The PDK used here is IHP SG13G2 with a modified .lib file: the timing, capacitance and power values were changed, while the .lef, .gds and wire RC files are unchanged. All results below are for the modified .lib, and differ from what the original PDK gives.

File: src/rtl/align_lock_if.sv
// Handshake bundle between the per-channel bit aligner, this lock controller and the pixel framer.
// The slave modport is the controller's view; the master modport drives the aligner-side inputs.
interface align_lock_if #(
  parameter int DATA_WIDTH = 24
);
  logic                  train_req;
  logic [DATA_WIDTH-1:0] din;
  logic                  align_done_in;
  logic [4:0]            shift_in;
  logic                  align_start;
  logic                  busy;
  logic                  locked;
  logic                  fail;
  logic [4:0]            lock_shift;
  logic [3:0]            retry_cnt;
  logic [DATA_WIDTH-1:0] data_out;
  logic                  data_valid;

  modport slave (
    input  train_req, din, align_done_in, shift_in,
    output align_start, busy, locked, fail, lock_shift, retry_cnt, data_out, data_valid
  );

  modport master (
    output train_req, din, align_done_in, shift_in,
    input  align_start, busy, locked, fail, lock_shift, retry_cnt, data_out, data_valid
  );
endinterface

File: src/rtl/align_lock_ctrl.sv
// Training sequencer and lock monitor downstream of the bit aligner: arms the aligner, waits,
// counts consecutive clean training words, retries on error and forwards data once locked.
module align_lock_ctrl #(
  parameter int                    DATA_WIDTH    = 24,
  parameter logic [DATA_WIDTH-1:0] PATTERN_1     = 24'hFFF000,
  parameter logic [DATA_WIDTH-1:0] PATTERN_2     = 24'hFF0000,
  parameter int                    ARM_CYCLES    = 2,
  parameter int                    SETTLE_CYCLES = 4,
  parameter int                    LOCK_COUNT    = 16,
  parameter int                    MAX_RETRY     = 8
) (
  input  logic         clk,
  input  logic         data_rst,
  align_lock_if.slave  bus
);

  typedef enum logic [2:0] {IDLE, ARM, SETTLE, CHECK, LOCKED, FAIL} state_t;

  state_t                state;
  logic [3:0]            phase_cnt;
  logic [7:0]            match_cnt;
  logic [3:0]            retry_cnt;
  logic                  align_start;
  logic                  busy;
  logic                  locked;
  logic                  fail;
  logic [4:0]            lock_shift;
  logic [DATA_WIDTH-1:0] data_p1;
  logic                  vld_p1;

  logic                  match;
  logic [7:0]            match_next;
  logic [3:0]            retry_next;

  function automatic logic [3:0] sat_inc4(input logic [3:0] v);
    return (v == 4'hF) ? v : v + 4'd1;
  endfunction

  function automatic logic [7:0] sat_inc8(input logic [7:0] v);
    return (v == 8'hFF) ? v : v + 8'd1;
  endfunction

  // A word only counts when the aligner itself also reports a pattern match.
  assign match      = bus.align_done_in && ((bus.din == PATTERN_1) || (bus.din == PATTERN_2));
  assign match_next = sat_inc8(match_cnt);
  assign retry_next = sat_inc4(retry_cnt);

  always_ff @(posedge clk or posedge data_rst) begin
    if (data_rst) begin
      state       <= IDLE;
      phase_cnt   <= '0;
      match_cnt   <= '0;
      retry_cnt   <= '0;
      align_start <= 1'b0;
      busy        <= 1'b0;
      locked      <= 1'b0;
      fail        <= 1'b0;
      lock_shift  <= '0;
      data_p1     <= '0;
      vld_p1      <= 1'b0;
    end else begin
      vld_p1 <= 1'b0;
      case (state)
        IDLE, LOCKED, FAIL: begin
          if (bus.train_req) begin
            state       <= ARM;
            phase_cnt   <= '0;
            match_cnt   <= '0;
            retry_cnt   <= '0;
            lock_shift  <= '0;
            locked      <= 1'b0;
            fail        <= 1'b0;
            align_start <= 1'b1;
            busy        <= 1'b1;
          end else if (state == LOCKED) begin
            // Output stage: forward the aligned word while lock holds.
            data_p1 <= bus.din;
            vld_p1  <= 1'b1;
          end
        end
        ARM: begin
          if (phase_cnt == 4'(ARM_CYCLES - 1)) begin
            state       <= SETTLE;
            phase_cnt   <= '0;
            align_start <= 1'b0;
          end else begin
            phase_cnt <= sat_inc4(phase_cnt);
          end
        end
        SETTLE: begin
          if (phase_cnt == 4'(SETTLE_CYCLES - 1)) begin
            state     <= CHECK;
            phase_cnt <= '0;
            match_cnt <= '0;
          end else begin
            phase_cnt <= sat_inc4(phase_cnt);
          end
        end
        CHECK: begin
          if (match) begin
            match_cnt <= match_next;
            if (match_next == 8'(LOCK_COUNT)) begin
              state      <= LOCKED;
              locked     <= 1'b1;
              busy       <= 1'b0;
              lock_shift <= bus.shift_in;
            end
          end else begin
            retry_cnt <= retry_next;
            if (retry_next == 4'(MAX_RETRY)) begin
              state <= FAIL;
              fail  <= 1'b1;
              busy  <= 1'b0;
            end else begin
              state       <= ARM;
              phase_cnt   <= '0;
              align_start <= 1'b1;
            end
          end
        end
        default: begin
          state       <= IDLE;
          align_start <= 1'b0;
          busy        <= 1'b0;
        end
      endcase
    end
  end

  assign bus.align_start = align_start;
  assign bus.busy        = busy;
  assign bus.locked      = locked;
  assign bus.fail        = fail;
  assign bus.lock_shift  = lock_shift;
  assign bus.retry_cnt   = retry_cnt;
  assign bus.data_out    = data_p1;
  assign bus.data_valid  = vld_p1;

endmodule

File: src/flat_wrapper.sv
// flat-port wrapper written by rule: the top's interface ports become plain ports
module align_lock_ctrl_flat 
#(
  parameter int                    DATA_WIDTH    = 24,
  parameter logic [DATA_WIDTH-1:0] PATTERN_1     = 24'hFFF000,
  parameter logic [DATA_WIDTH-1:0] PATTERN_2     = 24'hFF0000,
  parameter int                    ARM_CYCLES    = 2,
  parameter int                    SETTLE_CYCLES = 4,
  parameter int                    LOCK_COUNT    = 16,
  parameter int                    MAX_RETRY     = 8
)
  (clk, data_rst, bus_train_req, bus_din, bus_align_done_in, bus_shift_in, bus_align_start, bus_busy, bus_locked, bus_fail, bus_lock_shift, bus_retry_cnt, bus_data_out, bus_data_valid);
  align_lock_if #(.DATA_WIDTH(DATA_WIDTH)) bus_i ();
  input  logic clk;
  input  logic data_rst;
  input wire logic [$bits(bus_i.train_req)-1:0] bus_train_req;
  input wire logic [$bits(bus_i.din)-1:0] bus_din;
  input wire logic [$bits(bus_i.align_done_in)-1:0] bus_align_done_in;
  input wire logic [$bits(bus_i.shift_in)-1:0] bus_shift_in;
  output wire logic [$bits(bus_i.align_start)-1:0] bus_align_start;
  output wire logic [$bits(bus_i.busy)-1:0] bus_busy;
  output wire logic [$bits(bus_i.locked)-1:0] bus_locked;
  output wire logic [$bits(bus_i.fail)-1:0] bus_fail;
  output wire logic [$bits(bus_i.lock_shift)-1:0] bus_lock_shift;
  output wire logic [$bits(bus_i.retry_cnt)-1:0] bus_retry_cnt;
  output wire logic [$bits(bus_i.data_out)-1:0] bus_data_out;
  output wire logic [$bits(bus_i.data_valid)-1:0] bus_data_valid;
  assign bus_i.train_req = bus_train_req;
  assign bus_i.din = bus_din;
  assign bus_i.align_done_in = bus_align_done_in;
  assign bus_i.shift_in = bus_shift_in;
  assign bus_align_start = bus_i.align_start;
  assign bus_busy = bus_i.busy;
  assign bus_locked = bus_i.locked;
  assign bus_fail = bus_i.fail;
  assign bus_lock_shift = bus_i.lock_shift;
  assign bus_retry_cnt = bus_i.retry_cnt;
  assign bus_data_out = bus_i.data_out;
  assign bus_data_valid = bus_i.data_valid;
  align_lock_ctrl #(.DATA_WIDTH(DATA_WIDTH), .PATTERN_1(PATTERN_1), .PATTERN_2(PATTERN_2), .ARM_CYCLES(ARM_CYCLES), .SETTLE_CYCLES(SETTLE_CYCLES), .LOCK_COUNT(LOCK_COUNT), .MAX_RETRY(MAX_RETRY)) u_core (.clk(clk), .data_rst(data_rst), .bus(bus_i));
endmodule
File: config.mk
export PLATFORM = ihp-sg13g2
export DESIGN_NAME = align_lock_ctrl_flat
export DESIGN_NICKNAME = d
export VERILOG_FILES = /design/src/rtl/align_lock_if.sv /design/src/rtl/align_lock_ctrl.sv /design/src/flat_wrapper.sv
export SDC_FILE = /design/constraint.sdc
export NUM_CORES = 1
export LEC_CHECK = 0
export ABC_CLOCK_PERIOD_IN_PS = 2800
export BUFFER_PORTS_ARGS = -buffer_cell sg13g2_buf_4
export CAP_MARGIN = 40
export CORE_MARGIN = 20
export CORE_UTILIZATION = 45
export DETAILED_ROUTE_END_ITERATION = 16
export LIB_FILES = /design/modified/sg13g2_stdcell_typ_1p20V_25C.lib
export PLACE_DENSITY = 0.7
export SYNTH_ARGS = -nofsm -noshare
export SYNTH_HDL_FRONTEND = slang
export SYNTH_SLANG_ARGS = --single-unit
File: constraint.sdc
create_clock -name clk -period 2.8 [get_ports clk]
set_input_delay 0.42 -clock clk [delete_from_list [all_inputs] [get_ports clk]]
set_output_delay 0.42 -clock clk [all_outputs]
set_load 0.05 [all_outputs]
File: ihp-sg13g2_excerpts/config.mk
# Excerpt of ihp-sg13g2/config.mk
# The design's config.mk overrides what is set with ?=.
export DONT_USE_CELLS += \
sg13g2_lgcp_1 \
sg13g2_sighold \
sg13g2_slgcp_1 \
sg13g2_dfrbp_2
export CORE_MARGIN ?= 17.5
export PLACE_DENSITY ?= 0.65
export MIN_ROUTING_LAYER    ?= Metal2
export MAX_ROUTING_LAYER    ?= Metal5
File: ihp-sg13g2_excerpts/tech.lef
# Excerpt of ihp-sg13g2/lef/sg13g2_tech.lef
LAYER Metal2
  TYPE ROUTING ;
  DIRECTION VERTICAL ;
  PITCH 0.48 ;
  WIDTH 0.20 ;
END Metal2
LAYER Metal3
  TYPE ROUTING ;
  DIRECTION HORIZONTAL ;
  PITCH 0.42 ;
  WIDTH 0.20 ;
END Metal3
LAYER Metal4
  TYPE ROUTING ;
  DIRECTION VERTICAL ;
  PITCH 0.48 ;
  WIDTH 0.20 ;
END Metal4
LAYER Metal5
  TYPE ROUTING ;
  DIRECTION HORIZONTAL ;
  PITCH 0.42 ;
  WIDTH 0.20 ;
END Metal5
# Excerpt of ihp-sg13g2/lef/sg13g2_stdcell.lef
SITE CoreSite
  CLASS CORE ;
  SIZE 0.48 BY 3.78 ;
END CoreSite
File: ihp-sg13g2_excerpts/setRC.tcl
# Excerpt of ihp-sg13g2/setRC.tcl
# kohm/um and pF/um, for estimates until the routed wires are extracted.
set_layer_rc -layer Metal2 -resistance 2.53519E-03 -capacitance 1.69121E-04
set_layer_rc -layer Metal3 -resistance 1.54329E-03 -capacitance 1.82832E-04
set_layer_rc -layer Metal4 -resistance 6.31424E-04 -capacitance 1.66454E-04
set_layer_rc -layer Metal5 -resistance 6.84051E-04 -capacitance 8.57431E-05
set_wire_rc -signal -resistance 2.07259E-03 -capacitance 1.73072E-04
set_wire_rc -clock -resistance 2.48603E-03 -capacitance 1.44812E-04
File: ihp-sg13g2_excerpts/modified/cells.lib
/* modified .lib (not the original values) */
/* An excerpt, not the whole library; the values are the modified ones that the flow read. It holds,
   for a selection of cell families, the type with the most total area after synthesis of run 1.
   Some cells of the worst setup path after synthesis of run 1 are included. Delay tables are given
   for some arcs of that path, cut to the rows and columns near its slews and loads. Of an arc's
   conditions, only those that set its delay on the path are kept. The other tables are samples, cut
   to their first index points. Other cells, attributes and tables are omitted. */
/* /design/modified/sg13g2_stdcell_typ_1p20V_25C.lib (modified) */
library (sg13g2_stdcell_typ_1p20V_25C) {
  delay_model : table_lookup;
  capacitive_load_unit (1,pf);
  leakage_power_unit : "1pW";
  time_unit : "1ns";
  voltage_unit : "1V";
  nom_voltage : 1.2;
  power_lut_template (POWER_7x7ds1) {
    variable_1 : input_transition_time;
    variable_2 : total_output_net_capacitance;
  }
  lu_table_template (TIMING_DELAY_7x7ds1) {
    variable_1 : input_net_transition;
    variable_2 : total_output_net_capacitance;
  }
  power_lut_template (passive_POWER_7x1ds1) {
    variable_1 : input_transition_time;
  }
  cell (sg13g2_a21oi_1) {
    area : 9.072;
    cell_leakage_power : 129.359;
    pin (Y) {
      direction : "output";
      function : "!((A1*A2)+B1)";
      internal_power () {
        related_pin : "B1";
        rise_power (POWER_7x7ds1) {
          index_1 ("0.0186, 0.0966, 0.174");
          index_2 ("0.001, 0.0234, 0.039");
          values ( \
            "0.00286621, 0.00343808, 0.00338533", \
            "0.00279024, 0.00312001, 0.0031814", \
            "0.00298706, 0.00302218, 0.00309823" \
          );
        }
      }
    }
    pin (A1) {
      direction : "input";
      capacitance : 0.00289336;
    }
    pin (A2) {
      direction : "input";
      capacitance : 0.00292751;
    }
    pin (B1) {
      direction : "input";
      capacitance : 0.00276316;
    }
  }
  cell (sg13g2_a21oi_2) {
    area : 14.5152;
    pin (Y) {
      direction : "output";
      function : "!((A1*A2)+B1)";
      timing () {
        related_pin : "A1";
        timing_sense : negative_unate;
        timing_type : combinational;
        cell_rise (TIMING_DELAY_7x7ds1) {
          index_1 ("0.174, 0.3294");
          index_2 ("0.001, 0.0468, 0.078");
          values ( \
            "0.135605, 0.402255, 0.557881", \
            "0.160869, 0.48284, 0.64896" \
          );
        }
      }
    }
    pin (A1) {
      direction : "input";
      capacitance : 0.00558052;
    }
    pin (A2) {
      direction : "input";
      capacitance : 0.00583707;
    }
    pin (B1) {
      direction : "input";
      capacitance : 0.00541451;
    }
  }
  cell (sg13g2_and2_1) {
    area : 9.072;
    cell_leakage_power : 184.397;
    pin (X) {
      direction : "output";
      function : "(A*B)";
      timing () {
        related_pin : "A";
        timing_sense : positive_unate;
        timing_type : combinational;
        cell_rise (TIMING_DELAY_7x7ds1) {
          index_1 ("0.0186, 0.0966");
          index_2 ("0.001, 0.0234, 0.039");
          values ( \
            "0.116021, 0.236394, 0.312874", \
            "0.172353, 0.294429, 0.370776" \
          );
        }
      }
    }
    pin (A) {
      direction : "input";
      capacitance : 0.00261884;
    }
    pin (B) {
      direction : "input";
      capacitance : 0.0026122;
    }
  }
  cell (sg13g2_buf_1) {
    area : 7.2576;
    cell_leakage_power : 137.896;
    pin (X) {
      direction : "output";
      function : "A";
      timing () {
        related_pin : "A";
        timing_sense : positive_unate;
        timing_type : combinational;
        cell_rise (TIMING_DELAY_7x7ds1) {
          index_1 ("0.0186, 0.0966, 0.174");
          index_2 ("0.001, 0.0234, 0.039");
          values ( \
            "0.0521859, 0.121081, 0.166836", \
            "0.087123, 0.156689, 0.202519", \
            "0.108977, 0.179318, 0.22506" \
          );
        }
      }
    }
    pin (A) {
      direction : "input";
      capacitance : 0.00199178;
    }
  }
  cell (sg13g2_dfrbpq_1) {
    area : 48.9888;
    cell_leakage_power : 1107.82;
    pin (Q) {
      direction : "output";
      function : "IQ";
      timing () {
        related_pin : "CLK";
        timing_sense : non_unate;
        timing_type : rising_edge;
        cell_rise (TIMING_DELAY_7x7ds1) {
          index_1 ("0.0186, 0.0966");
          index_2 ("0.001, 0.0234, 0.039");
          values ( \
            "0.237594, 0.336765, 0.402605", \
            "0.294702, 0.394747, 0.460764" \
          );
        }
      }
    }
    pin (CLK) {
      direction : "input";
      capacitance : 0.00307434;
      internal_power () {
        rise_power (passive_POWER_7x1ds1) {
          index_1 ("0.0186, 0.0966");
          values ( \
            "0.0153551, 0.0148181" \
          );
        }
      }
    }
    pin (D) {
      direction : "input";
      capacitance : 0.00157578;
    }
    pin (RESET_B) {
      direction : "input";
      capacitance : 0.00564619;
    }
    ff (IQ,IQN) {
      clear : "RESET_B'";
      clocked_on : "CLK";
      next_state : "D";
    }
  }
  cell (sg13g2_inv_1) {
    area : 5.4432;
    cell_leakage_power : 114.036;
    pin (Y) {
      direction : "output";
      function : "!(A)";
      timing () {
        related_pin : "A";
        timing_sense : negative_unate;
        timing_type : combinational;
        cell_rise (TIMING_DELAY_7x7ds1) {
          index_1 ("0.0186, 0.0966");
          index_2 ("0.001, 0.0234, 0.039");
          values ( \
            "0.0329035, 0.135835, 0.205019", \
            "0.0637334, 0.203806, 0.275747" \
          );
        }
      }
    }
    pin (A) {
      direction : "input";
      capacitance : 0.00235131;
    }
  }
  cell (sg13g2_mux2_1) {
    area : 18.144;
    cell_leakage_power : 315.314;
    pin (X) {
      direction : "output";
      function : "(!S*A0)+(S*A1)";
      timing () {
        related_pin : "S";
        timing_sense : negative_unate;
        timing_type : combinational;
        when : "(A0 * !A1)";
        cell_fall (TIMING_DELAY_7x7ds1) {
          index_1 ("0.174, 0.3294, 0.6408");
          index_2 ("0.001, 0.0234");
          values ( \
            "0.318889, 0.427602", \
            "0.36924, 0.478109", \
            "0.442888, 0.551796" \
          );
        }
      }
      internal_power () {
        related_pin : "S";
        rise_power (POWER_7x7ds1) {
          index_1 ("0.0186, 0.0966");
          index_2 ("0.001, 0.0234");
          values ( \
            "0.00771525, 0.00803876", \
            "0.00763762, 0.00794472" \
          );
        }
      }
    }
    pin (A0) {
      direction : "input";
      capacitance : 0.00294738;
    }
    pin (A1) {
      direction : "input";
      capacitance : 0.00305769;
    }
    pin (S) {
      direction : "input";
      capacitance : 0.00535333;
    }
  }
  cell (sg13g2_nand3_1) {
    area : 9.072;
    cell_leakage_power : 96.7751;
    pin (Y) {
      direction : "output";
      function : "!(A*B*C)";
    }
    pin (A) {
      direction : "input";
      capacitance : 0.00264939;
    }
    pin (B) {
      direction : "input";
      capacitance : 0.00276873;
    }
    pin (C) {
      direction : "input";
      capacitance : 0.00274084;
    }
  }
  cell (sg13g2_nand4_1) {
    area : 10.8864;
    pin (Y) {
      direction : "output";
      function : "!(A*B*C*D)";
      timing () {
        related_pin : "D";
        timing_sense : negative_unate;
        timing_type : combinational;
        cell_fall (TIMING_DELAY_7x7ds1) {
          index_1 ("0.0966, 0.174, 0.3294");
          index_2 ("0.001, 0.0234");
          values ( \
            "0.212148, 0.565471", \
            "0.246675, 0.6112", \
            "0.297355, 0.690329" \
          );
        }
      }
    }
    pin (A) {
      direction : "input";
      capacitance : 0.00264135;
    }
    pin (B) {
      direction : "input";
      capacitance : 0.00276951;
    }
    pin (C) {
      direction : "input";
      capacitance : 0.00278674;
    }
    pin (D) {
      direction : "input";
      capacitance : 0.00275939;
    }
  }
  cell (sg13g2_nor2_1) {
    area : 7.2576;
    cell_leakage_power : 155.067;
    pin (Y) {
      direction : "output";
      function : "!(A+B)";
    }
    pin (A) {
      direction : "input";
      capacitance : 0.00367922;
    }
    pin (B) {
      direction : "input";
      capacitance : 0.00353206;
    }
  }
  cell (sg13g2_nor4_2) {
    area : 21.7728;
    pin (Y) {
      direction : "output";
      function : "!(A+B+C+D)";
      timing () {
        related_pin : "A";
        timing_sense : negative_unate;
        timing_type : combinational;
        cell_rise (TIMING_DELAY_7x7ds1) {
          index_1 ("0.0186, 0.0966");
          index_2 ("0.001, 0.0468");
          values ( \
            "0.154574, 0.536698", \
            "0.189957, 0.572847" \
          );
        }
      }
      timing () {
        related_pin : "C";
        timing_sense : negative_unate;
        timing_type : combinational;
        cell_rise (TIMING_DELAY_7x7ds1) {
          index_1 ("0.174, 0.3294, 0.6408");
          index_2 ("0.001, 0.0468, 0.078");
          values ( \
            "0.182201, 0.579515, 0.836997", \
            "0.213931, 0.647922, 0.907822", \
            "0.255953, 0.771747, 1.04682" \
          );
        }
      }
    }
    pin (A) {
      direction : "input";
      capacitance : 0.00696824;
    }
    pin (B) {
      direction : "input";
      capacitance : 0.00691776;
    }
    pin (C) {
      direction : "input";
      capacitance : 0.00686319;
    }
    pin (D) {
      direction : "input";
      capacitance : 0.0066961;
    }
  }
  cell (sg13g2_o21ai_1) {
    area : 9.072;
    cell_leakage_power : 155.767;
    pin (Y) {
      direction : "output";
      function : "!((A1+A2)*B1)";
      timing () {
        related_pin : "A1";
        timing_sense : negative_unate;
        timing_type : combinational;
        cell_rise (TIMING_DELAY_7x7ds1) {
          index_1 ("0.0186, 0.0966, 0.174");
          index_2 ("0.001, 0.0234, 0.039");
          values ( \
            "0.100262, 0.33544, 0.496476", \
            "0.143022, 0.384048, 0.545508", \
            "0.170826, 0.425647, 0.587699" \
          );
        }
      }
    }
    pin (A1) {
      direction : "input";
      capacitance : 0.00313554;
    }
    pin (A2) {
      direction : "input";
      capacitance : 0.00310676;
    }
    pin (B1) {
      direction : "input";
      capacitance : 0.00298496;
    }
  }
  cell (sg13g2_or4_1) {
    area : 14.5152;
    cell_leakage_power : 274.281;
    pin (X) {
      direction : "output";
      function : "(A+B+C+D)";
      timing () {
        related_pin : "A";
        timing_sense : positive_unate;
        timing_type : combinational;
        cell_rise (TIMING_DELAY_7x7ds1) {
          index_1 ("0.0186, 0.0966, 0.174");
          index_2 ("0.001, 0.0234");
          values ( \
            "0.105378, 0.214018", \
            "0.172583, 0.280984", \
            "0.219022, 0.32935" \
          );
        }
      }
    }
    pin (A) {
      direction : "input";
      capacitance : 0.00302778;
    }
    pin (B) {
      direction : "input";
      capacitance : 0.00292167;
    }
    pin (C) {
      direction : "input";
      capacitance : 0.00288334;
    }
    pin (D) {
      direction : "input";
      capacitance : 0.00278728;
    }
  }
  cell (sg13g2_xnor2_1) {
    area : 14.5152;
    cell_leakage_power : 294.098;
    pin (Y) {
      direction : "output";
      function : "!(A^B)";
      timing () {
        related_pin : "A";
        timing_sense : non_unate;
        timing_type : combinational;
        cell_rise (TIMING_DELAY_7x7ds1) {
          index_1 ("0.0186, 0.0966, 0.174");
          index_2 ("0.001, 0.0234, 0.039");
          values ( \
            "0.0723468, 0.247932, 0.367542", \
            "0.108977, 0.290715, 0.410809", \
            "0.131733, 0.327668, 0.448799" \
          );
        }
      }
    }
    pin (A) {
      direction : "input";
      capacitance : 0.00624019;
    }
    pin (B) {
      direction : "input";
      capacitance : 0.00564802;
    }
  }
}
# results with the modified .lib
### Yosys cells after proc, flatten, opt, wreduce, memory -nomap -nowiden

Index checks and enable logic that the tools add are counted.

* add/subtract/negate cells: 3
* multiply operators: 0
* div/mod/pow operators: 0
* magnitude comparators: 0
* equal/unequal tests: 24
* shifts and indexed selects: 0
* multiplexer cells: 45
* bitwise gates (word level): 3
* reductions and logical operators: 17

Operators with widths (count)
* == test 24 bit, second input constant: 2
* two-way mux 4 bit: 8
* two-way mux 8 bit: 4
* one-hot mux 8 bit (3 select lines): 1
* AND reduction 4 bit: 6
* two-way mux 3 bit: 6
* one-hot mux 4 bit (4 select lines): 1
* two-way mux 1 bit: 15
* two-way mux 5 bit: 3
* == test 4 bit, second input constant: 3
* one-hot mux 3 bit (4 select lines): 1
* != test 2 x 1 -> 1 bit, second input constant: 5
* one-hot mux 5 bit (2 select lines): 1
* adder 4 x 1 -> 4 bit, second input constant: 2
* adder 8 x 1 -> 8 bit, second input constant: 1
* == test 8 x 5 -> 1 bit, second input constant: 1
* == test 8 bit, second input constant: 1
* one-hot mux 4 bit (2 select lines): 1
* == test 3 x 2 -> 1 bit, second input constant: 2
* == test 3 bit, second input constant: 2
* != test 2 bit, second input constant: 3
* AND reduction 3 bit: 2
* AND reduction 5 bit: 1
* == test 4 x 1 -> 1 bit, second input constant: 1
* 16 further kinds: 19

* bits in registers: 53
* bits in latches: 0
* bits in writable memories: 0
* bits in read-only memories: 0
* input port bits: 33
* output and inout bits: 38
* word-level logic and storage cells: 103
* memories: 0

### Longest topological paths before layout

Gate-level depths: netlist of run 1.

* depth in word-level cells: 6
* gate-level depth with buffers: 7
* gate-level depth less buffers: 6

### Least setup slack after synthesis of run 1

Ideal clock, no wire load.

* path type: input port to flip-flop
* from: input bus_din[7]
* to: register u_core.lock_shift[0], in the netlist u_core.bus.lock_shift[0]
* setup time: 204 ps
* arrival: 2294 ps
* required time: 2596 ps
* path slack: 302 ps
* cell stages on the path: 6
* buffers on the path: 0
* path through: nor4_2 nand4_1 nor4_2 nand2_2 a21oi_2 mux2_1

* longest elaborated chain between the ends: 5
* elaborated cells on any way between the ends: 6
* those cells by class: eq/ne (3); reduce/logical (3)

Ends and longest elaborated chain
* start, declared: RTL line flat_wrapper.sv:17 `input wire logic [$bits(bus_i.din)-1:0] bus_din;`
* == test 24 bit: RTL line align_lock_ctrl.sv:44 `assign match = bus.align_done_in && ((bus.din == PATTERN_1) || (bus.din == PATTERN_2));`
* logical OR 1 bit (*): RTL line align_lock_ctrl.sv:44
* logical AND 1 bit (*): RTL line align_lock_ctrl.sv:44
* != test 2 x 1 -> 1 bit (no line) (*)
* AND reduction 4 bit (no line) (*)
* end signal, assigned: RTL line align_lock_ctrl.sv:106 `lock_shift <= bus.shift_in;`
* end, declared: RTL line align_lock_ctrl.sv:27 `logic [4:0] lock_shift;`

Every way passes the cells marked *; elsewhere a longest branch is shown, timed or not.
A chain may end at the register's enable or synchronous reset.

### Worst setup path in the final report of run 1

* from: input bus_din[8]
* to: register u_core.match_cnt[5]

* longest elaborated chain between the ends: 5
* elaborated cells on any way between the ends: 6
* those cells by class: eq/ne (3); reduce/logical (3)

Ends and longest elaborated chain
* == test 24 bit: RTL line align_lock_ctrl.sv:44
* logical OR 1 bit (*): RTL line align_lock_ctrl.sv:44
* logical AND 1 bit (*): RTL line align_lock_ctrl.sv:44
* != test 2 x 1 -> 1 bit (no line) (*)
* AND reduction 4 bit (no line) (*)
* end signal, assigned: RTL line align_lock_ctrl.sv:101 `match_cnt <= match_next;`
* end, declared: RTL line align_lock_ctrl.sv:21 `logic [7:0] match_cnt;`

Marks and branches as above.

### Cells and area after synthesis of run 1, for the excerpt's cell types

Instances and area
* dfrbpq_1: count 53, total area 2596.4 sq um
* mux2_1: count 29, total area 526.2 sq um
* a21oi_1: count 18, total area 163.3 sq um
* nor2_1: count 19, total area 137.9 sq um
* and2_1: count 11, total area 99.8 sq um
* nand3_1: count 11, total area 99.8 sq um
* o21ai_1: count 10, total area 90.7 sq um
* inv_1: count 11, total area 59.9 sq um
* nand4_1: count 4, total area 43.5 sq um
* nor4_2: count 2, total area 43.5 sq um
* a21oi_2: count 2, total area 29.0 sq um
* buf_1: count 4, total area 29.0 sq um
* or4_1: count 1, total area 14.5 sq um
* xnor2_1: count 1, total area 14.5 sq um
* other types (18): count 62, total area 667.5 sq um
* total: count 238, total area 4615.7 sq um

### Worst setup path after synthesis of run 1, arc by arc

Ideal clock, no wire load.

* path type: input port to flip-flop
* input arrival: 0.4200 ns

Arc by arc
* nor4_2: timing arc A to Y, transitions fall to rise, input slew 0.0000 ns, load capacitance 0.0029 pF, arc delay 0.1617 ns, output arrival 0.5817 ns
* nand4_1: timing arc D to Y, transitions rise to fall, input slew 0.1204 ns, load capacitance 0.0096 pF, arc delay 0.3606 ns, output arrival 0.9423 ns
* nor4_2: timing arc C to Y, transitions fall to rise, input slew 0.2819 ns, load capacitance 0.0306 pF, arc delay 0.4770 ns, output arrival 1.4193 ns
* nand2_2: timing arc A to Y, transitions rise to fall, input slew 0.4609 ns, load capacitance 0.0087 pF, arc delay 0.2371 ns, output arrival 1.6564 ns
* a21oi_2: timing arc A1 to Y, transitions fall to rise, input slew 0.1930 ns, load capacitance 0.0270 pF, arc delay 0.2940 ns, output arrival 1.9504 ns
* mux2_1: timing arc S to X, transitions rise to fall, input slew 0.2404 ns, load capacitance 0.0016 pF, arc delay 0.3432 ns, output arrival 2.2936 ns

* arrival: 2.2936 ns
* required time: 2.5956 ns
* path slack: 0.3020 ns

# results with the modified .lib
==> results.md, run 1 <==
- Status: complete, no violations
- Leakage: ~350 nW
- Synth Net Count: around 270
- Period minus WS final: 2.45 ns
- Netlist cell types: 32
- Total number of vias: just over 2000
- Hold path depth: 2
- Worst-Skew Late Latency: 0.24 ns
- Hold path startpoint: bus_din[16]
- Fin cells: between 300 and 400
- Port-buffer cells: 70
- Clk_skew: about 0.0094 ns
- Gr ovfl total: 0
- Max-Cap Viols: 0
- Vias per inst: approximately 6.1
- First-pass GRT wire length: approximately 15000 µm
- # fillers: ~520
- Syn Inst Count: approximately 240
- Final std cell area, no fill: ~5900 µm²
- Setup tns final: 0 ns
- Die H: around 140 µm
- Post-DP Area: 5750 µm²
- Clock Path Buffers: 2
- Top cells by count, synth: dfrbpq_1 (53), mux2_1 (29), nor2_1 (19), a21oi_1 (18)
- Final Cycle Share: slightly below 90%
- Register-to-Register Path Depth: 6
- Tightest Pin Transition: between 0.3 and 0.4 ns
- Post-Syn Area: 4620 µm²
- DIE WIDTH: 141 µm
- Share of layout cells above drive strength 1: between 20% and 30%
- Startpoint types: input pin
- Clock tree from TritonCTS: built
- Worst R2R Start: u_core.match_cnt[0]
- Peak VDD IR: ~5.6 mV
- CTS clock-pin slew for the worst setup and hold paths: approximately 0.060 ns
- Largest net degree at the start of global routing: 9
- RePlAce Congestion: 0.481
- Reg2Reg Capture Point: u_core.match_cnt[1]
- Final Setup Violations: 0
- Final WL: between 9000 and 10000 µm
- RSZ-0062 raised after global routing: false
- H-tree depth: 3
- Detail Placement HPWL: 7660 µm
- Sequential area share after synthesis: between 50% and 60%
- Multi-input gate area: 1890 µm²
- Root buf cell: buf_4
- DR WL Metal4: approximately 130 µm
- Post-layout util: between 50% and 60%
- Starting DRT DRC Count: 127
- Worst setup slack after placement: between 0.07 and 0.08 ns
- Drt wl/cell: around 28 µm
- Final hold vios: 0
- TAP cells: 0
- Initial core utilization: between 40% and 50%
- Tot GR Track Use: 6.62%
- Crit path DAT: ~2.5 ns
- Hold endpoint: u_core.bus.data_out[16]
- Min-Delay Path Class: in2reg
- Post-synth top flop: dfrbpq_1
- Critical path type: in2reg
- Critical Path Fanout Max: 5
- Dpl cells: 327
- Clk sink count: 53
- #FFs+latches synth: 53
- Synth Area per Inst: 19.4 µm²
- Count leader, synth: dfrbpq_1
- Area of the core: slightly below 10000 µm²
- Dominant cell type by area after synthesis: dfrbpq_1
- # DRC: 0
- Drt first pass iters: 4
- Metal2 WL: 5320 µm
- Layout net count: approximately 370
- Worst slew margin: 84.5%
- Synth top area share: 56.3%
- Tot Pwr: 3.40 mW
- Final setup margin: about 0.35 ns
- Initial antenna violation count: 0
- Maximum clock rate: 0.408 GHz
- R2R Setup Slk: between 0.4 and 0.5 ns
- PwrDens: 573 nW/µm²
- Worst hold margin: 0.457 ns
- Critical path required time: 2.82 ns
- Ant. Diodes: 0
- WL Metal3: just under 4000 µm
- Post-cts sizing count: 0
- Boundary pin count: 71
- CTS buffer count: 9
- Fin. max-slew vios: 0
- Die footprint: ~20000 µm²
- Synth area leaders: dfrbpq_1 (56%), mux2_1 (11%), a21oi_1 (3.5%)
- FF/Latch Area: ~2600 µm²
- Max-fanout violation count: 0
- Setup bufs post-CTS: 0
- Vias in the first global route: about 2100
- ANT nets after route: 0
- Synth warnings: 1
- Area grow syn2layout: 28.4%
- # rows: 26
- Worst setup EP type: flip-flop
- Hold-fix buffers, CTS: 0
[flip-flops by register name, indices dropped and copies added, names as in the netlist]
register,count
u_core.bus.data_valid,1
u_core.bus.fail,1
u_core.match_cnt,8
u_core.bus.lock_shift,5
u_core.bus.align_start,1
u_core.phase_cnt,4
u_core.bus.retry_cnt,4
u_core.bus.busy,1
u_core.bus.locked,1
u_core.bus.data_out,24
u_core.state,3
[kinds of logic (layout without fill, tap and decap cells)]
logic type / after synthesis / in the layout / synth area share (%)
DFF: 53 / 53 / 56.3
buffers and inverters: 18 / 119 / 2.75
AOI/OAI and AO/OA: 48 / 48 / 11.1
muxes: 30 / 30 / 11.8
and+or+nand+nor: 88 / 88 / 17.7
xor gates and xnor gates: 1 / 1 / 0.314
[where the power goes]
group	total [mW]	switching (mW)	internal, mW
combinational	1.09	0.651	0.436
clock	0.306	0.170	0.137
sequential	2.00	0.103	1.90
[layout make-up]
cell class                 count  share of cell area [%]
timing repair buffer          96                    20.3
sequential                    53                    43.8
multi-input combinational    167                    31.9
inverter                      11                    1.01
clock buffer                  12                    2.94
[worst max-delay path by stage]
stage	startpoint	endpoint	cells after the start
after CTS	bus_din[8]	u_core.match_cnt[5]	8
final	bus_din[8]	u_core.match_cnt[5]	8
after floorplan	data_rst	u_core.bus.align_start	1
after global routing	bus_din[8]	u_core.match_cnt[5]	8
after detailed placement	bus_din[8]	u_core.match_cnt[5]	8
after global placement	bus_din[8]	u_core.phase_cnt[1]	8
[layer usage]
metal	GRT usage, %	vias to the layer above	share of wire, %
Metal2	18.0	951	57
Metal3	9.58	23	42
Metal1	-	1096	-
Metal5	0	-	0.34
Metal4	0	2	1.3
[worst max-delay path: stages]
cell and delay (ns):
buf_4 0.06, nor4_1 0.23, nand3_1 0.41, or4_1 0.55, buf_1 0.17, nor3_1 0.23, a21o_1 0.28, a21oi_1 0.12
[cell usage in the layout, fill, tap and decap left out, drive strengths merged]
cell	Yosys	final
and3	1	1
nand4	4	4
or2	1	1
nand2	10	10
and2	11	11
a21oi	20	20
nor4	6	6
and4	2	2
o21ai	10	10
mux2	30	30
inv	11	11
nor2b	8	8
xnor2	1	1
nand3	11	11
nor3	6	6
a221oi	5	5
buf	7	108
a21o	9	9
nor2	20	20
or4	1	1
a22oi	4	4
dfrbpq	53	53
nand2b	6	6
nand3b	1	1
Note: power is estimated with default switching activity, not from simulation.
==> inputs of run 2 (changes only) <==
--- a/config.mk
+++ b/config.mk
@@ -5,14 +5,14 @@
 export SDC_FILE = /design/constraint.sdc
 export NUM_CORES = 1
 export LEC_CHECK = 0
-export ABC_CLOCK_PERIOD_IN_PS = 2800
+export ABC_CLOCK_PERIOD_IN_PS = 1980
 export BUFFER_PORTS_ARGS = -buffer_cell sg13g2_buf_4
 export CAP_MARGIN = 40
 export CORE_MARGIN = 20
 export CORE_UTILIZATION = 45
 export DETAILED_ROUTE_END_ITERATION = 16
 export LIB_FILES = /design/modified/sg13g2_stdcell_typ_1p20V_25C.lib
-export PLACE_DENSITY = 0.7
+export PLACE_DENSITY = 0.73
 export SYNTH_ARGS = -nofsm -noshare
 export SYNTH_HDL_FRONTEND = slang
 export SYNTH_SLANG_ARGS = --single-unit
==> constraint.sdc (replaced) <==
create_clock -name clk -period 1.98 [get_ports clk]
set_input_delay 0 -clock clk [delete_from_list [all_inputs] [get_ports clk]]
set_output_delay 0 -clock clk [all_outputs]
set_load 0.05 [all_outputs]
# results with the modified .lib
==> run 2 against run 1 <==
  * Sequential share of layout area is 2.1 points lower
  * Total power is 45% higher
  * Global-route usage hardly changed
  * Sequential power is 42% higher
  * Via count is 7.1% higher
  * Clock power is 49% higher
  * First-iteration DRC count is 20% lower
  * Register-to-register slack worse by 0.40 ns
  * Largest cell class unchanged
==> results.md, run 2 (same netlist as run 1, synthesis figures left out) <==
- Status: complete, no violations
- Clock tree from TritonCTS: built
- Final Setup Violations: 0
- Initial antenna violation count: 0
- TAP cells: 0
- Port-buffer cells: 70
- Int Power: ~3.6 mW
- Clock Path Buffers: 2
- WL Metal3: 3950 µm
- Final hold vios: 0
- Power share of the combinational group: between 30% and 40%
- Ant. Diodes: 0
- DIE WIDTH: 141 µm
- Most frequent cells in the layout: buf_4 (83), buf_1 (54), dfrbpq_1 (46)
- Tot GR Track Use: 6.61%
- Worst R2R Start: u_core.state[0]
- Max-fanout violation count: 0
- Max-Cap Viols: 0
- Gr ovfl total: 0
- Drt first pass iters: 4
- Critical path required time: just under 2 ns
- First-pass GRT wire length: between 10000 and 15000 µm
- Min-Delay Path Class: in2reg
- Multi-input gate area: 1930 µm²
- Die footprint: approximately 20000 µm²
- Total number of vias: 2219
- Area grow syn2layout: 35.7%
- Leakage: about 330 nW
- CTS clock-pin slew for the worst setup and hold paths: around 0.060 ns
- Area of the core: a little under 10000 µm²
- Switching share of total power: a little over a quarter
- PwrDens: 788 nW/µm²
- Critical Path Fanout Max: 8
- DR WL Metal4: 221 µm
- RePlAce Congestion: about 0.48
- Starting DRT DRC Count: 102
- Startpoint types: flip-flop
- Peak VDD IR: 6.41 mV
- Worst slew margin: 89.2%
- Initial core utilization: a little under half
- Crit path DAT: 1.86 ns
- Vias in the first global route: between 2000 and 2500
- Worst setup EP type: flip-flop
- Fin. max-slew vios: 0
- Root buf cell: buf_4
- Die H: around 140 µm
- Worst setup slack after placement: -0.0737 ns
- Max reg flops: 24
- Maximum clock rate: between 0.5 and 0.6 GHz
- Tightest Pin Transition: ~0.27 ns
- # fillers: a little over 500
- Metal2 WL: roughly 5500 µm
- Critical path type: reg2reg
- Final Cycle Share: a little over nine tenths
- Worst hold margin: roughly 0.037 ns
- Layout net count: ~400
- FF/Latch Area: roughly 2600 µm²
- Final WL: ~9700 µm
- Clk pwr share: 9.2%
- Clk_skew: between 0.009 and 0.01 ns
- Detail Placement HPWL: between 7000 and 8000 µm
- Drt wl/cell: 25.8 µm
- ANT nets after route: 0
- Vias per inst: slightly below 6
- H-tree depth: 3
- Hold-fix buffers, CTS: 0
- Share of layout cells above drive strength 1: between 20% and 30%
- Final setup margin: ~0.091 ns
- Psw: 1.35 mW
- Sequential share of power: ~57%
- Period minus WS final: roughly 1.9 ns
- # DRC: 0
- Clk sink count: 53
- Hold path startpoint: bus_din[18]
- Boundary pin count: 71
- Worst-Skew Late Latency: 0.24 ns
- Largest net degree at the start of global routing: 9
- # rows: 26
- Setup crit start: u_core.state[0]
- CTS buffer count: 9
- Most common cell after layout, fill and taps aside: buf_4
-- run 2: cell count changes in the layout (fill, tap and decap cells not counted), moves of 5 or more --
cell	before	now
dfrbpq_2	0	7
buf_1	26	54
dfrbpq_1	53	46
buf_2	0	5
-- run 2: final cells by class --
| type | count | area share [%] |
|---|---|---|
| sequential | 53 | 41.7 |
| multi-input combinational | 167 | 30.8 |
| timing repair buffer | 127 | 23.3 |
| inverter | 11 | 0.985 |
| clock buffer | 16 | 3.24 |
-- run 2: routing by layer --
metal	part of all wire (%)	track usage, %	up-vias
Metal1	-	-	1167
Metal2	57	18.0	1007
Metal3	41	9.56	45
Metal4	2.3	0	0
Metal5	0	0	-
-- run 2: path summary, 6_finish.rpt --
check                                          end  slack, ns  cells past startpoint
setup / recovery               u_core.match_cnt[0]       0.09                      6
hold / removal             u_core.bus.data_out[18]       0.04                      2
setup reg to reg               u_core.match_cnt[0]       0.09                      6
hold reg to reg             u_core.bus.align_start       0.51                      2
max in group asynchronous  u_core.bus.data_out[21]       1.27                      4
min in group asynchronous   u_core.bus.align_start       0.08                      2
-- run 2: metrics by stage --
stage	TNS, ns	util, %	std cells	cell area, µm²	total power, mW
finish	0	63.2	374	6260	4.94
CTS	0	62.5	369	6190	4.93
floorplan	-0.267	-	238	4640	3.89
global route	-0.0349	63.2	374	6260	5.12
detailed placement	-0.436	60.1	350	5950	4.47
global placement	-0.280	60.1	350	5950	4.45
-- run 2: critical path: stages, from the launching register on --
cell and delay [ns]:
dfrbpq_2 0.36, nor2b_2 0.24, buf_1 0.15, nor2_1 0.10
buf_1 0.13, a21o_2 0.32, a221oi_1 0.33
-- run 2: power groups by stage --
stage / sequential (mW) / combinational, mW / clock, mW
floorplan: 3.33 / 0.565 / 0
global placement: 2.85 / 1.60 / 0
detailed placement: 2.86 / 1.61 / 0
CTS: 2.83 / 1.64 / 0.463
global route: 2.85 / 1.77 / 0.498
finish: 2.83 / 1.65 / 0.455
-- run 2: repair_timing --
| item | in CTS | in global routing |
|---|---|---|
| setup endpoints to repair | 9 | 22 |
| pin swaps | 2 | 5 |
| gates resized for setup | 0 | 10 |
| setup buffers | 3 | 5 |
==> inputs of run 3 (changes only) <==
--- a/config.mk
+++ b/config.mk
@@ -8,6 +8,7 @@
 export ABC_CLOCK_PERIOD_IN_PS = 1980
 export BUFFER_PORTS_ARGS = -buffer_cell sg13g2_buf_4
 export CAP_MARGIN = 40
+export CORE_ASPECT_RATIO = 1.2
 export CORE_MARGIN = 20
 export CORE_UTILIZATION = 45
 export DETAILED_ROUTE_END_ITERATION = 16
# results with the modified .lib
==> run 3 against run 2 <==
  * Highest routed layer unchanged
  * Clock skew hardly changed
  * Critical endpoint is now u_core.phase_cnt[2]
  * Critical path type unchanged
  * Clock power up 1%
  * First-iteration DRC count rose by 40%
  * Largest cell class unchanged
==> results.md, run 3 (same netlist as run 1, synthesis figures left out) <==
- Area grow syn2layout: 36.4%
- Tightest Pin Transition: 0.268 ns
- Largest net degree at the start of global routing: 9
- Final Setup Violations: 0
- Worst slew margin: 89.3%
- Vias in the first global route: approximately 2300
- Drt wl/cell: 25.7 µm
- Startpoint types: flip-flop
- Final WL: just under 10000 µm
- Ant. Diodes: 0
- Die footprint: 20000 µm²
- Worst path max stage delay: slightly above 0.3 ns
- Max reg flops: 24
- Root buf cell: buf_4
- Clk_skew: roughly 0.0094 ns
- RePlAce Congestion: 0.562
- # rows: 28
- First-pass GRT wire length: 15000 µm
- TAP cells: 0
- Period minus WS final: ~1.9 ns
- CP max-delay cell: dfrbpq_1
- Final hold vios: 0
- Max-Cap Viols: 0
- Critical Path Fanout Max: 7
- Gr ovfl total: 0
- ANT nets after route: 0
- Status: complete, no violations
- Min-Delay Path Class: in2reg
- Worst-Skew Late Latency: between 0.2 and 0.3 ns
- CTS buffer count: 9
- Total number of vias: 2247
- Detail Placement HPWL: roughly 7800 µm
- Initial antenna violation count: 0
- Die H: roughly 150 µm
- Maximum clock rate: about 0.53 GHz
- Most common cell after layout, fill and taps aside: buf_4
- Worst setup slack after placement: -0.00582 ns
- Final setup margin: a little over 0.09 ns
- Vias per inst: around 6
- Leakage: ~320 nW
- Area of the core: roughly 9800 µm²
- R2R Setup Slk: roughly 0.09 ns
- CP bufs+invs: 2
- Port-buffer cells: 70
- Clock Path Buffers: 2
- PwrDens: 787 nW/µm²
- H-tree depth: 3
- Critical-path cell list: buf_1 > nor3_1 > a21o_1 > a21o_1 > a21oi_2 > buf_1 > a21oi_1 > a221oi_1
- Most frequent cells in the layout: buf_4 (83), buf_1 (60), dfrbpq_1 (50)
- # DRC: 0
- Max-fanout violation count: 0
- # fillers: 500
- Top delay family on crit path: compound AO/OA/AOI/OAI gates
- Worst hold margin: between 0.04 and 0.05 ns
- DIE WIDTH: roughly 130 µm
- Initial core utilization: a little under half
- Boundary pin count: 71
- Final Cycle Share: between 90 and 100%
- Share of layout cells above drive strength 1: ~28%
- Tot GR Track Use: under 10%
- Setup tns final: 0 ns
- Critical path type: reg2reg
- Peak VDD IR: 6.35 mV
- Clock tree from TritonCTS: built
- Critical path required time: roughly 2.0 ns
- Drt first pass iters: 4
- Worst setup EP type: flip-flop
- Clk sink count: 53
- Crit path DAT: approximately 1.9 ns
- Layout net count: 407
- CTS clock-pin slew for the worst setup and hold paths: roughly 0.06 ns
- Starting DRT DRC Count: between 100 and 150
- Fin. max-slew vios: 0
-- run 3: area by class of cell --
cell class / count / area, µm² / share of cell area [%]
timing repair buffer: 132 / 1500 / 23.8
inverter: 11 / 61.7 / 0.980
clock buffer: 16 / 203 / 3.23
sequential: 53 / 2600 / 41.3
multi-input combinational: 167 / 1930 / 30.7
-- run 3: per-layer routing --
metal	part of all wire (%)	routed length [µm]	global-route usage [%]	up-vias
Metal1	-	-	-	1173
Metal2	54	5280	18.0	1040
Metal3	44	4310	10.4	34
Metal4	1.5	147	0	0
Metal5	0	0	0	-
-- run 3: per-stage QoR --
step           instances  cell area (µm²)  power (mW)  util (%)
2_1_floorplan        238             4640        3.89         -
6_report             379             6290        4.96      64.5
3_5_place_dp         351             5980        4.49      61.3
5_1_grt              379             6290        5.13      64.5
3_3_place_gp         351             5980        4.47      61.3
4_1_cts              367             6180        4.94      63.4
-- run 3: path summary, 6_finish.rpt --
path | start | end | depth (start not counted)
hold / removal | bus_din[21] | u_core.bus.data_out[21] | 2
setup / recovery | u_core.state[0] | u_core.phase_cnt[2] | 8
setup reg to reg | u_core.state[0] | u_core.phase_cnt[2] | 8
max in group asynchronous | data_rst | u_core.bus.retry_cnt[0] | 4
min in group asynchronous | data_rst | u_core.state[2] | 3
hold reg to reg | u_core.bus.fail | u_core.bus.fail | 2
-- run 3: repair_timing --
| action | CTS | global route |
|---|---|---|
| endpoints found under the setup margin | 0 | 29 |
| setup buffers | 0 | 12 |
| resized for setup | 0 | 7 |
| hold buffers | 0 | 0 |
-- run 3: power breakdown --
| part | total (mW) | switching [mW] | internal, mW |
|---|---|---|---|
| Sequential | 2.81 | 0.125 | 2.69 |
| Combinational | 1.68 | 0.999 | 0.684 |
| Clock | 0.461 | 0.248 | 0.213 |
